### src/rtl/cp0_pkg.sv
// cp0_pkg: shared constants for the system control coprocessor.
//   - CP0 register numbers used by mfc0/mtc0 (A1/A2)
//   - Synchronous exception codes carried on ExcCode
//   - Bit positions of the SR and Cause fields
//   - The constant processor ID returned for register 15
package cp0_pkg;

  // Register numbers
  localparam logic [4:0] REG_BADVADDR = 5'd8;
  localparam logic [4:0] REG_SR       = 5'd12;
  localparam logic [4:0] REG_CAUSE    = 5'd13;
  localparam logic [4:0] REG_EPC      = 5'd14;
  localparam logic [4:0] REG_PRID     = 5'd15;

  // Exception codes
  localparam logic [4:0] EXC_INT  = 5'd0;
  localparam logic [4:0] EXC_ADEL = 5'd4;
  localparam logic [4:0] EXC_ADES = 5'd5;
  localparam logic [4:0] EXC_RI   = 5'd10;
  localparam logic [4:0] EXC_OV   = 5'd12;

  // SR field positions
  localparam int IM_HI   = 15;
  localparam int IM_LO   = 10;
  localparam int EXL_BIT = 1;
  localparam int IE_BIT  = 0;

  // Cause field positions
  localparam int BD_BIT = 31;
  localparam int IP_HI  = 15;
  localparam int IP_LO  = 10;
  localparam int EXC_HI = 6;
  localparam int EXC_LO = 2;

  localparam logic [31:0] PRID_VALUE = 32'h0019_0305;

endpackage

### src/rtl/cp0.sv
// cp0: system control coprocessor (SR, Cause, EPC, PRId, optional BadVAddr).
// Collects the six hardware interrupt lines and the pipeline's synchronous
// exception code, raises IntReq and records the return state for the handler.
//
// Ports:
//   clk      in   1  system clock, rising edge
//   reset    in   1  synchronous, active-low reset
//   A1       in   5  read register number (mfc0)
//   A2       in   5  write register number (mtc0)
//   DIn      in  32  write data (mtc0)
//   We       in   1  write enable for register A2
//   PC       in  32  memory-stage instruction address
//   BD       in   1  memory-stage instruction sits in a branch delay slot
//   ExcCode  in   5  synchronous exception code, 0 = none
//   BadAddr  in  32  faulting address for AdEL/AdES (BadVAddr build only)
//   HWInt    in   6  interrupt lines [7:2], level-sensitive
//   EXLClr   in   1  eret in memory stage
//   IntReq   out  1  take interrupt/exception this cycle
//   EPC      out 32  current EPC value
//   DOut     out 32  read data for A1
//
// Build option: define CP0_BADVADDR_EN to add BadVAddr (register 8).
module cp0
  import cp0_pkg::*;
(
  input  logic        clk,
  input  logic        reset,
  input  logic [4:0]  A1,
  input  logic [4:0]  A2,
  input  logic [31:0] DIn,
  input  logic        We,
  input  logic [31:0] PC,
  input  logic        BD,
  input  logic [4:0]  ExcCode,
  input  logic [31:0] BadAddr,
  input  logic [5:0]  HWInt,
  input  logic        EXLClr,
  output logic        IntReq,
  output logic [31:0] EPC,
  output logic [31:0] DOut
);

  // SR fields
  logic [5:0]  r_im;
  logic        r_exl;
  logic        r_ie;
  // Cause fields
  logic        r_bd;
  logic [5:0]  r_ip;
  logic [4:0]  r_exc_code;
  // EPC
  logic [31:0] r_epc;

  logic        w_int_p;
  logic        w_exc_p;
  logic        w_int_req;
  logic [31:0] w_epc_capture;
  logic [31:0] w_sr;
  logic [31:0] w_cause;
  logic [31:0] w_badvaddr;

  assign w_int_p   = (|(HWInt & r_im)) & r_ie & ~r_exl;
  assign w_exc_p   = (ExcCode != EXC_INT) & ~r_exl;
  assign w_int_req = w_int_p | w_exc_p;

  // A delay-slot instruction restarts at its branch, one word earlier.
  assign w_epc_capture = (BD ? (PC - 32'd4) : PC) & 32'hFFFF_FFFC;

  assign w_sr    = {16'b0, r_im, 8'b0, r_exl, r_ie};
  assign w_cause = {r_bd, 15'b0, r_ip, 3'b0, r_exc_code, 2'b0};

`ifdef CP0_BADVADDR_EN
  logic [31:0] r_badvaddr;

  always_ff @(posedge clk) begin
    if (!reset) begin
      r_badvaddr <= 32'b0;
    end else if (w_int_req && !w_int_p &&
                 (ExcCode == EXC_ADEL || ExcCode == EXC_ADES)) begin
      r_badvaddr <= BadAddr;
    end
  end

  assign w_badvaddr = r_badvaddr;
`else
  // BadAddr has no consumer in this build.
  logic w_unused_badaddr;
  assign w_unused_badaddr = ^BadAddr;
  assign w_badvaddr       = 32'b0;
`endif

  // NOTE: reset is tested first inside the clocked block so it overrides
  // every other input, including an IntReq that is pending this cycle.
  always_ff @(posedge clk) begin
    if (!reset) begin
      r_im       <= 6'b0;
      r_exl      <= 1'b0;
      r_ie       <= 1'b0;
      r_bd       <= 1'b0;
      r_ip       <= 6'b0;
      r_exc_code <= 5'b0;
      r_epc      <= 32'b0;
    end else begin
      r_ip <= HWInt;
      if (w_int_req) begin
        // Taking the trap discards any mtc0 in the same cycle.
        r_exl      <= 1'b1;
        r_exc_code <= w_int_p ? EXC_INT : ExcCode;
        r_bd       <= BD;
        r_epc      <= w_epc_capture;
      end else begin
        if (We) begin
          case (A2)
            REG_SR: begin
              r_im  <= DIn[IM_HI:IM_LO];
              r_exl <= DIn[EXL_BIT];
              r_ie  <= DIn[IE_BIT];
            end
            REG_EPC: r_epc <= {DIn[31:2], 2'b00};
            default: ;
          endcase
        end
        // NOTE: the later non-blocking assignment wins, so eret beats an
        // mtc0 SR write on EXL while IM/IE still take DIn.
        if (EXLClr) begin
          r_exl <= 1'b0;
        end
      end
    end
  end

  // NOTE: every output of this block gets a default first, so no latch is
  // inferred for register numbers the case does not list.
  always_comb begin
    DOut = 32'b0;
    case (A1)
      REG_SR:       DOut = w_sr;
      REG_CAUSE:    DOut = w_cause;
      REG_EPC:      DOut = r_epc;
      REG_PRID:     DOut = PRID_VALUE;
      REG_BADVADDR: DOut = w_badvaddr;
      default:      DOut = 32'b0;
    endcase
  end

  assign IntReq = w_int_req;
  assign EPC    = r_epc;

endmodule

### config.mk
export PLATFORM = asap7
export DESIGN_NAME = cp0
export DESIGN_NICKNAME = d
export VERILOG_FILES = /design/src/rtl/cp0_pkg.sv /design/src/rtl/cp0.sv
export SDC_FILE = /design/constraint.sdc
export NUM_CORES = 1
export LEC_CHECK = 0
export BUFFER_PORTS_ARGS = -buffer_cell BUFx2_ASAP7_75t_R
export CAP_MARGIN = 20
export CORE_UTILIZATION = 49
export CORNER = BC
export DETAILED_ROUTE_END_ITERATION = 8
export PLACE_DENSITY = 0.84
export SYNTH_ARGS = -nofsm -noshare
export SYNTH_HDL_FRONTEND = slang
export SYNTH_SLANG_ARGS = --single-unit
export TNS_END_PERCENT = 10
### constraint.sdc
# times in ps, capacitances in fF
create_clock -name clk -period 200 [get_ports clk]
set_input_delay 20 -clock clk [delete_from_list [all_inputs] [get_ports clk]]
set_output_delay 20 -clock clk [all_outputs]
set_load 2 [all_outputs]
==> out/summary.txt, run 1 <==
sequential area share after synthesis: 27.8%
crit end category: register
Async SR Flop Fraction: 0%
startpoint class of the critical path: register
Setup WS pre-CTS: -5.78 ps
synthesis-stage register bit count: 50
Placed Cells: 658
share of cells above drive strength 1: 59.8%
total power: 0.928 mW
I/O Pins: 187
CTS tree: built
Top delay family on crit path: compound AO/OA/AOI/OAI gates
clock sinks: 50
status: finished clean
Tmin final: 196 ps
Initial Util: 49.6%
hold_ws: 0.785 ps
FILL cells: 550
Clock transition at path regs: 37 ps
initial detailed-routing violation count: 144
cells along the critical path: INVx2, BUFx3, AO22x1, OA31x2, BUFx3, OR4x1, OA211x2
XOR/XNOR Fraction of Synth Area: 8.36%
relative slew slack: 66.8%
clk_skew: 5.63 ps
Diodes inserted: 0
IO Port Bufs: 150
post-DR vias/cell: 7.25
CP Class: reg -> reg
Root Driver: BUFx2
drt total wl: 1460 µm
register-to-register setup slack: 4 ps
dpl hpwl: 1130 µm
Pre-antenna DRT Iters: 4
most frequent cells in the layout: 174 x BUFx2, 67 x AND2x2, 50 x DFFHQNx1, 50 x OR4x1, 49 x OA211x2
full die area: 152 µm²
CTS buffer count: 5
Critical Path RT: 244 ps
most common cell after layout, fill and taps aside: BUFx2
cells after synthesis: 435
adder-cell share of the synthesized area: 0%
worst slew pin tran: 106 ps
vias in the first global route: 4899
post-route ant nets: 0
max cap viols: 0
DR WL M3: 696 µm
CP peak stage delay: 47 ps
area grow syn2layout: 31.2%
Pwr per Cell Area: 13500 nW/µm²
Die W: 12.3 µm
fin crit share: 98.2%
ys flop type: DFFHQNx1
H-tree depth: 2
Tot GR Track Use: 11.5%
core area: 106 µm²
Site Rows: 38
drt wl/cell: 2.11 µm
CTS Buffer Depth: 2
drc violations: 0
Slew Limit Fails: 0
Hold Crit Class: in -> reg
Worst EP arrival: 240 ps
critical path fanouts, max: 19
Simple-Gate Fraction of Synth Area: 33.6%
most numerous cell on the critical path: BUFx3
Syn Area/Cell: 0.121 µm²
clock latency at the later pin of the worst-skew pair: 46 ps
gp weighted congestion: 0.568
largest net degree at the start of global routing: 47
global-route wire length before repair: 2250 µm
Crit-path slowest cell: DFFHQNx1
FMAX: 5090 MHz
nets@finish: 735
compound-gate portion of the synthesized area: 21.4%
worst vdd ir: 5.63 mV
Syn Std Cell Area: 52.5 µm²
GRT Residual Overflow: 0
Hold Vio Cnt, Final: 0
Netlist cell types: 29
YS warnings: 1
vias after detailed routing: 5000
largest family of logic cells by synthesized area: simple AND/OR/NAND/NOR gates
setup ws final: 3.53 ps
Leak: 46.4 nW
post-route M2 wirelength: 480 µm
Worst Path Buf+Inv: 3
height of the die: 12.3 µm
M4 wire len: 182 µm
fin cells: 690
Final setup viols: 0
==> flip-flops by register name, summed over array words and instances, names as in the netlist <==
signal	count
r_bd	1
r_exc_code	5
r_ie	1
r_im	6
r_ip	6
EPC	30
r_exl	1
==> layer usage <==
| layer | global-route usage (%) | vias up | share of wire, % |
|---|---|---|---|
| M1 | - | 1886 | - |
| M2 | 23.9 | 2603 | 33 |
| M3 | 23.6 | 414 | 48 |
| M4 | 3.73 | 97 | 12 |
| M5 | 4.60 | 0 | 6.9 |
| M6 | 0 | 0 | 0 |
| M7 | 0 | - | 0 |
==> Yosys cell counts, types with 2 or more instances <==
cell type | instances | area share (%)
AND2x2 | 68 | 11
AND3x1 | 2 | 0.33
AO21x1 | 5 | 0.83
AO22x1 | 3 | 0.75
AOI22x1 | 3 | 0.83
BUFx2 | 32 | 4.4
BUFx3 | 2 | 0.33
DFFHQNx1 | 50 | 28
INVx1 | 48 | 4.0
NAND2x1 | 13 | 2.2
NOR2x1 | 14 | 2.3
OA211x2 | 49 | 11
OA21x2 | 2 | 0.39
OA22x2 | 6 | 1.7
OA31x2 | 3 | 1.3
OAI21x1 | 6 | 1.3
OAI22x1 | 11 | 3.1
OR2x2 | 6 | 1.0
OR3x1 | 17 | 2.8
OR4x1 | 50 | 9.7
OR5x1 | 14 | 3.1
XNOR2x1 | 15 | 5.0
XNOR2x2 | 10 | 3.1
==> what timing repair did <==
| action | in CTS | in global routing |
|---|---|---|
| resized for setup | 8 | 4 |
| endpoints found under the hold margin | 13 | 3 |
| hold buffers | 17 | 3 |
| setup endpoints to repair | 1 | 1 |
| pin swaps | 1 | 2 |
| setup buffers | 2 | 2 |
==> layout make-up <==
type                    instances  area [µm²]  area share (%)
clock buffers                   6       0.481           0.699
clock inverters                 2       0.204           0.296
inverters                      48        2.23            3.24
multi-input cells             302        33.4            48.5
flip-flops and latches         50        14.6            21.2
well taps                      76        2.22            3.22
tie cells                       2      0.0875           0.127
repair buffers                204        15.7            22.8
==> tightest hold or removal path: stages <==
cell,delay (ps)
BUFx2,12
XNOR2x1,6
OA211x2,21
==> path summary, 6_finish.rpt <==
check                  to  cells past startpoint     from
hold / removal    EPC[20]                      3   PC[20]
setup / recovery  EPC[19]                      7  r_im[5]
setup reg to reg  EPC[19]                      7  r_im[5]
hold reg to reg      r_bd                      2     r_bd
==> through the flow <==
stage	setup TNS [ps]	util (%)	area (µm²)
6_report	0	65.1	68.8
5_1_grt	-0.812	65.1	68.8
4_1_cts	0	64.6	68.4
3_5_place_dp	-23.0	62.5	66.1
3_3_place_gp	-23.1	62.5	66.1
2_1_floorplan	0	-	52.5
==> power breakdown <==
part           internal (mW)  switching, mW  leakage [nW]  total [mW]
clock                 0.0561          0.138         0.468       0.194
combinational          0.167          0.137          37.9       0.304
sequential             0.409         0.0202          8.01       0.429
==> logic make-up (layout without fill, tap and decap cells) <==
family,count (synthesis),count (layout)
AOI/OAI and AO/OA,89,89
xor gates and xnor gates,26,26
buffers and inverters,82,260
DFF,50,50
other,1,2
and+or+nand+nor,187,187
Note: power is estimated with default switching activity, not from simulation.
==> run 2, diff against run 1 <==
--- a/config.mk
+++ b/config.mk
@@ -13,2 +13,3 @@
 export PLACE_DENSITY = 0.84
+export SLEW_MARGIN = 20
 export SYNTH_ARGS = -nofsm -noshare
==> constraint.sdc (replaced) <==
# times in ps, capacitances in fF
create_clock -name clk -period 190 [get_ports clk]
set_input_delay 38 -clock clk [delete_from_list [all_inputs] [get_ports clk]]
set_output_delay 38 -clock clk [all_outputs]
set_load 2 [all_outputs]
==> run 2 against run 1 <==
The flow now finishes with violations (negative setup slack). Non-clock buffer count up 13. Hold slack improved by 8.1 ps. Clock skew decreased by 1.8 ps. Routed wire length grew 0.75%. Register-to-register slack got worse by 5 ps. Flip-flop and latch count unchanged. Combinational power increased by 11%. Core utilization increased by 2.9 points. First-iteration DRC count decreased by 42%. Cell count up 1.9%. Global-route usage decreased by 0.051 points. Design area is 4.4% higher. Critical path type is now reg -> out.
==> out/summary.txt, run 2 (synthesized netlist as in run 1, its figures left out) <==
max cap viols: 0
initial detailed-routing violation count: 84
final instance area: 71.9 µm²
FMAX: 4910 MHz
startpoint class of the critical path: register
Die W: 12.3 µm
Worst Path Buf+Inv: 3
Setup TNS: -43.3 ps
nets@finish: 748
CP peak stage delay: 47 ps
gp weighted congestion: 0.576
violated checks: negative setup slack
sw frac: 29.5%
fin crit share: 107%
Clock power frac: 21.8%
CP Class: reg -> out
worst slew pin tran: 91.1 ps
Initial Util: 49.6%
setup ws final: -13.5 ps
clk_skew: 3.84 ps
Tmin final: 203 ps
post-DR vias/cell: 7.09
drc violations: 0
CTS buffer count: 5
vias in the first global route: 4888
dpl hpwl: 1190 µm
Int Power: 0.711 mW
Slew Limit Fails: 0
FILL cells: 557
post-route ant nets: 0
sw power: 0.298 mW
Pwr per Cell Area: 14000 nW/µm²
hold_ws: 8.93 ps
CTS tree: built
Crit-path slowest cell: DFFHQNx1
critical path fanouts, max: 2
Final setup viols: 16
largest net degree at the start of global routing: 35
most common cell after layout, fill and taps aside: BUFx2
share of cells above drive strength 1: 61.1%
fin cells: 703
Hold Vio Cnt, Final: 0
Critical Path RT: 152 ps
GRT Residual Overflow: 0
Site Rows: 38
status: finished with violations
Tot GR Track Use: 11.4%
Hold Crit Class: in -> reg
vias after detailed routing: 4982
Placed Area: 69.5 µm²
Largest register FFs: 30
CTS Buffer Depth: 2
Root Driver: BUFx2
drt total wl: 1470 µm
Placed Cells: 689
register-to-register setup slack: -1 ps
cells along the critical path: INVx2, AOI22x1, AO31x2, AND2x4, INVx3, BUFx6f
full die area: 152 µm²
height of the die: 12.3 µm
Diodes inserted: 0
Gate power share: 33.3%
crit end category: output port
most frequent cells in the layout: 135 x BUFx2, 71 x BUFx3, 67 x AND2x2
relative slew slack: 71.5%
sequential share of power: 44.8%
Top delay family on crit path: flip-flops
worst vdd ir: 5.82 mV
H-tree depth: 2
global-route wire length before repair: 2260 µm
area grow syn2layout: 36.9%
I/O Pins: 187
clock latency at the later pin of the worst-skew pair: 42 ps
Worst EP arrival: 165 ps
Pre-antenna DRT Iters: 4
RSZ-0062 raised after global routing: yes
IO Port Bufs: 150
drt wl/cell: 2.09 µm
Clock transition at path regs: 34 ps
Setup WS pre-CTS: -29.8 ps
Leak: 51.0 nW
core area: 106 µm²
clock sinks: 50
-- run 2: cell count changes in the layout (fill, tap and decap cells not counted), sizes merged --
cell	change
BUF	+15
INV	-2
-- run 2: what timing repair did --
item	4_1_cts	5_1_grt
setup buffers	3	3
hold buffers	0	0
cloned	0	0
gates resized for setup	25	16
endpoints found under the setup margin	27	26
pin swaps	10	3
-- run 2: path summary, 6_finish.rpt --
| path | startpoint | end | cells past startpoint |
|---|---|---|---|
| setup / recovery | r_im[1] | IntReq | 6 |
| hold / removal | HWInt[3] | r_ip[3] | 2 |
| setup reg to reg | r_im[1] | EPC[30] | 7 |
| hold reg to reg | r_bd | r_bd | 2 |
-- run 2: cell type report --
| cell class | instances | area [µm²] | area share [%] |
|---|---|---|---|
| clock buffer | 8 | 0.787 | 1.10 |
| tie | 2 | 0.0875 | 0.122 |
| inverter | 48 | 2.26 | 3.14 |
| multi-input combinational | 302 | 33.6 | 46.8 |
| tap | 76 | 2.22 | 3.08 |
| timing repair buffer | 217 | 18.3 | 25.5 |
| sequential | 50 | 14.6 | 20.3 |
-- run 2: stage by stage --
step / total power [mW] / utilization (%)
floorplan: 0.657 / -
global placement: 0.790 / 65.7
detailed placement: 0.794 / 65.7
CTS: 1.01 / 67.2
global route: 1.03 / 67.9
finish: 1.01 / 67.9
-- run 2: power by group through the flow --
stage	Combinational (mW)	Clock [mW]	Sequential, mW
after floorplan	0.194	0	0.463
after global placement	0.324	0	0.466
after detailed placement	0.328	0	0.466
after CTS	0.334	0.219	0.452
after global routing	0.349	0.228	0.454
final	0.336	0.220	0.453
-- run 2: worst register-to-register path: stages, from the launching register on --
cell      delay (ps)
DFFHQNx1          46
INVx2             11
BUFx3             14
AO22x1            17
OA31x2            26
BUFx6f            20
OA31x2            28
OA31x2            21
-- run 2: metal layers --
| layer | vias up | track usage, % | routed length (µm) |
|---|---|---|---|
| M7 | - | 0 | 0 |
| M6 | 0 | 0 | 0 |
| M5 | 0 | 3.72 | 84 |
| M4 | 104 | 3.31 | 191 |
| M3 | 413 | 24.3 | 736 |
| M2 | 2552 | 24.0 | 457 |
| M1 | 1913 | - | - |
==> run 3, diff against run 2 <==
CORE_UTILIZATION = 45   (was 49)
PLACE_DENSITY = 0.82   (was 0.84)
SETUP_SLACK_MARGIN = 15.0   (was unset)
clock period = 180 ps   (was 190 ps; I/O delays follow)
==> run 3 against run 2 <==
The run still ends with negative setup slack unresolved. Die area rose by 7.4%. First-iteration DRC count rose by 43%. Routed wire length rose by 3.5%. Highest routed layer unchanged. Sequential power rose by 6.0%. Combinational power rose by 7.4%. Via count rose by 1.4%. Non-clock buffer count rose by 3. Clock skew fell by 1.1 ps. Critical path type unchanged. Worst setup slack got worse by 7.5 ps.
==> out/summary.txt, run 3 (synthesized netlist as in run 1, its figures left out) <==
most frequent cells in the layout: 118 x BUFx2, 81 x BUFx3, 67 x AND2x2
final instance area: 73.3 µm²
worst slew pin tran: 85.3 ps
Top delay family on crit path: flip-flops
GRT Residual Overflow: 0
cells along the critical path: INVx2, AOI22x1, AO31x2, AND2x4, INVx4, BUFx6f
largest net degree at the start of global routing: 35
worst reg2reg path depth: 8
Root Driver: BUFx4
Die W: 12.8 µm
most common cell after layout, fill and taps aside: BUFx2
relative slew slack: 73.3%
Clock transition at path regs: 21 ps
Slew Limit Fails: 0
Worst EP arrival: 165 ps
critical path fanouts, max: 3
post-DR vias/cell: 7.14
area grow syn2layout: 39.7%
dpl hpwl: 1210 µm
Site Rows: 39
IO Port Bufs: 150
Hold Vio Cnt, Final: 0
full die area: 164 µm²
clk_skew: 2.78 ps
CP Class: reg -> out
drt wl/cell: 2.15 µm
global-route wire length before repair: 2340 µm
Crit path depth: 6
nets@finish: 751
CTS Buffer Depth: 2
drc violations: 0
Placed Cells: 690
Tmin final: 201 ps
clock sinks: 50
Initial Util: 46.4%
core area: 113 µm²
post-route ant nets: 0
H-tree depth: 2
fin crit share: 112%
share of cells above drive strength 1: 63.0%
vias in the first global route: 4849
hold buffer count at cts: 0
Pre-antenna DRT Iters: 4
setup ws final: -21.0 ps
Largest register FFs: 30
CTS tree: built
total power: 1.10 mW
CTS buffer count: 5
height of the die: 12.8 µm
crit end category: output port
CP peak stage delay: 44 ps
Pwr per Cell Area: 15000 nW/µm²
FMAX: 4980 MHz
Worst Path Buf+Inv: 3
violated checks: negative setup slack
Post-Route Utilization: 64.8%
fin cells: 708
I/O Pins: 187
vias after detailed routing: 5054
Hold Crit Class: in -> reg
max cap viols: 0
Leak: 52.9 nW
Placed Area: 69.5 µm²
Tot GR Track Use: 10.9%
initial detailed-routing violation count: 120
drt total wl: 1520 µm
hold_ws: 5.83 ps
Diodes inserted: 0
gp weighted congestion: 0.586
status: finished with violations
Final setup viols: 62
worst vdd ir: 6.86 mV
clock latency at the later pin of the worst-skew pair: 43 ps
Critical Path RT: 144 ps
RSZ-0062 raised after global routing: yes
startpoint class of the critical path: register
register-to-register setup slack: -14 ps
hold path cells: 2
Crit-path slowest cell: DFFHQNx1
==> run 3: power breakdown <==
group	internal [mW]	switching (mW)	leakage (nW)	total (mW)
combinational	0.204	0.157	44.2	0.361
clock	0.125	0.133	0.739	0.258
sequential	0.454	0.0255	8.01	0.480
total	0.783	0.315	52.9	1.10
==> run 3: worst reg2reg max path: cells and delay by family (launching register included) <==
family          cells  stage delay, ps
buf+inv             4              54
compound gates      2              50
simple gates        2              45
flops               1              44
==> run 3: area by class of cell <==
cell class	count	area [µm²]
clock buffers	8	0.933
fillers	579	39.8
inverters	48	2.38
multi-input cells	302	33.9
flip-flops and latches	50	14.6
well taps	78	2.27
tie cells	2	0.0875
repair buffers	220	19.1
==> run 3: worst paths after layout <==
kind	start	end
setup reg to reg	r_ie	EPC[2]
setup / recovery	r_im[3]	IntReq
hold reg to reg	r_bd	r_bd
hold / removal	HWInt[3]	r_ip[3]
==> run 3: layer usage <==
| layer | track usage [%] | wire (µm) | up-vias |
|---|---|---|---|
| M6 | 0 | 0 | 0 |
| M5 | 3.09 | 73 | 0 |
| M3 | 23.3 | 759 | 419 |
| M1 | - | - | 1914 |
| M7 | 0 | 0 | - |
| M4 | 3.08 | 191 | 90 |
| M2 | 23.3 | 496 | 2631 |
==> run 3: what timing repair did <==
action | in CTS | in global routing
endpoints found under the hold margin | 0 | 0
gates resized for setup | 60 | 12
setup buffers | 7 | 2
gates cloned | 0 | 1
setup endpoints to repair | 68 | 69
pin swaps | 43 | 15
==> run 3: through the flow <==
stage                     setup WS, ps  TNS [ps]
after global placement           -38.9     -1126
after global routing             -25.0      -722
after CTS                        -18.3      -139
final                            -21.0      -491
after floorplan                  -19.1      -265
after detailed placement         -38.1     -1145
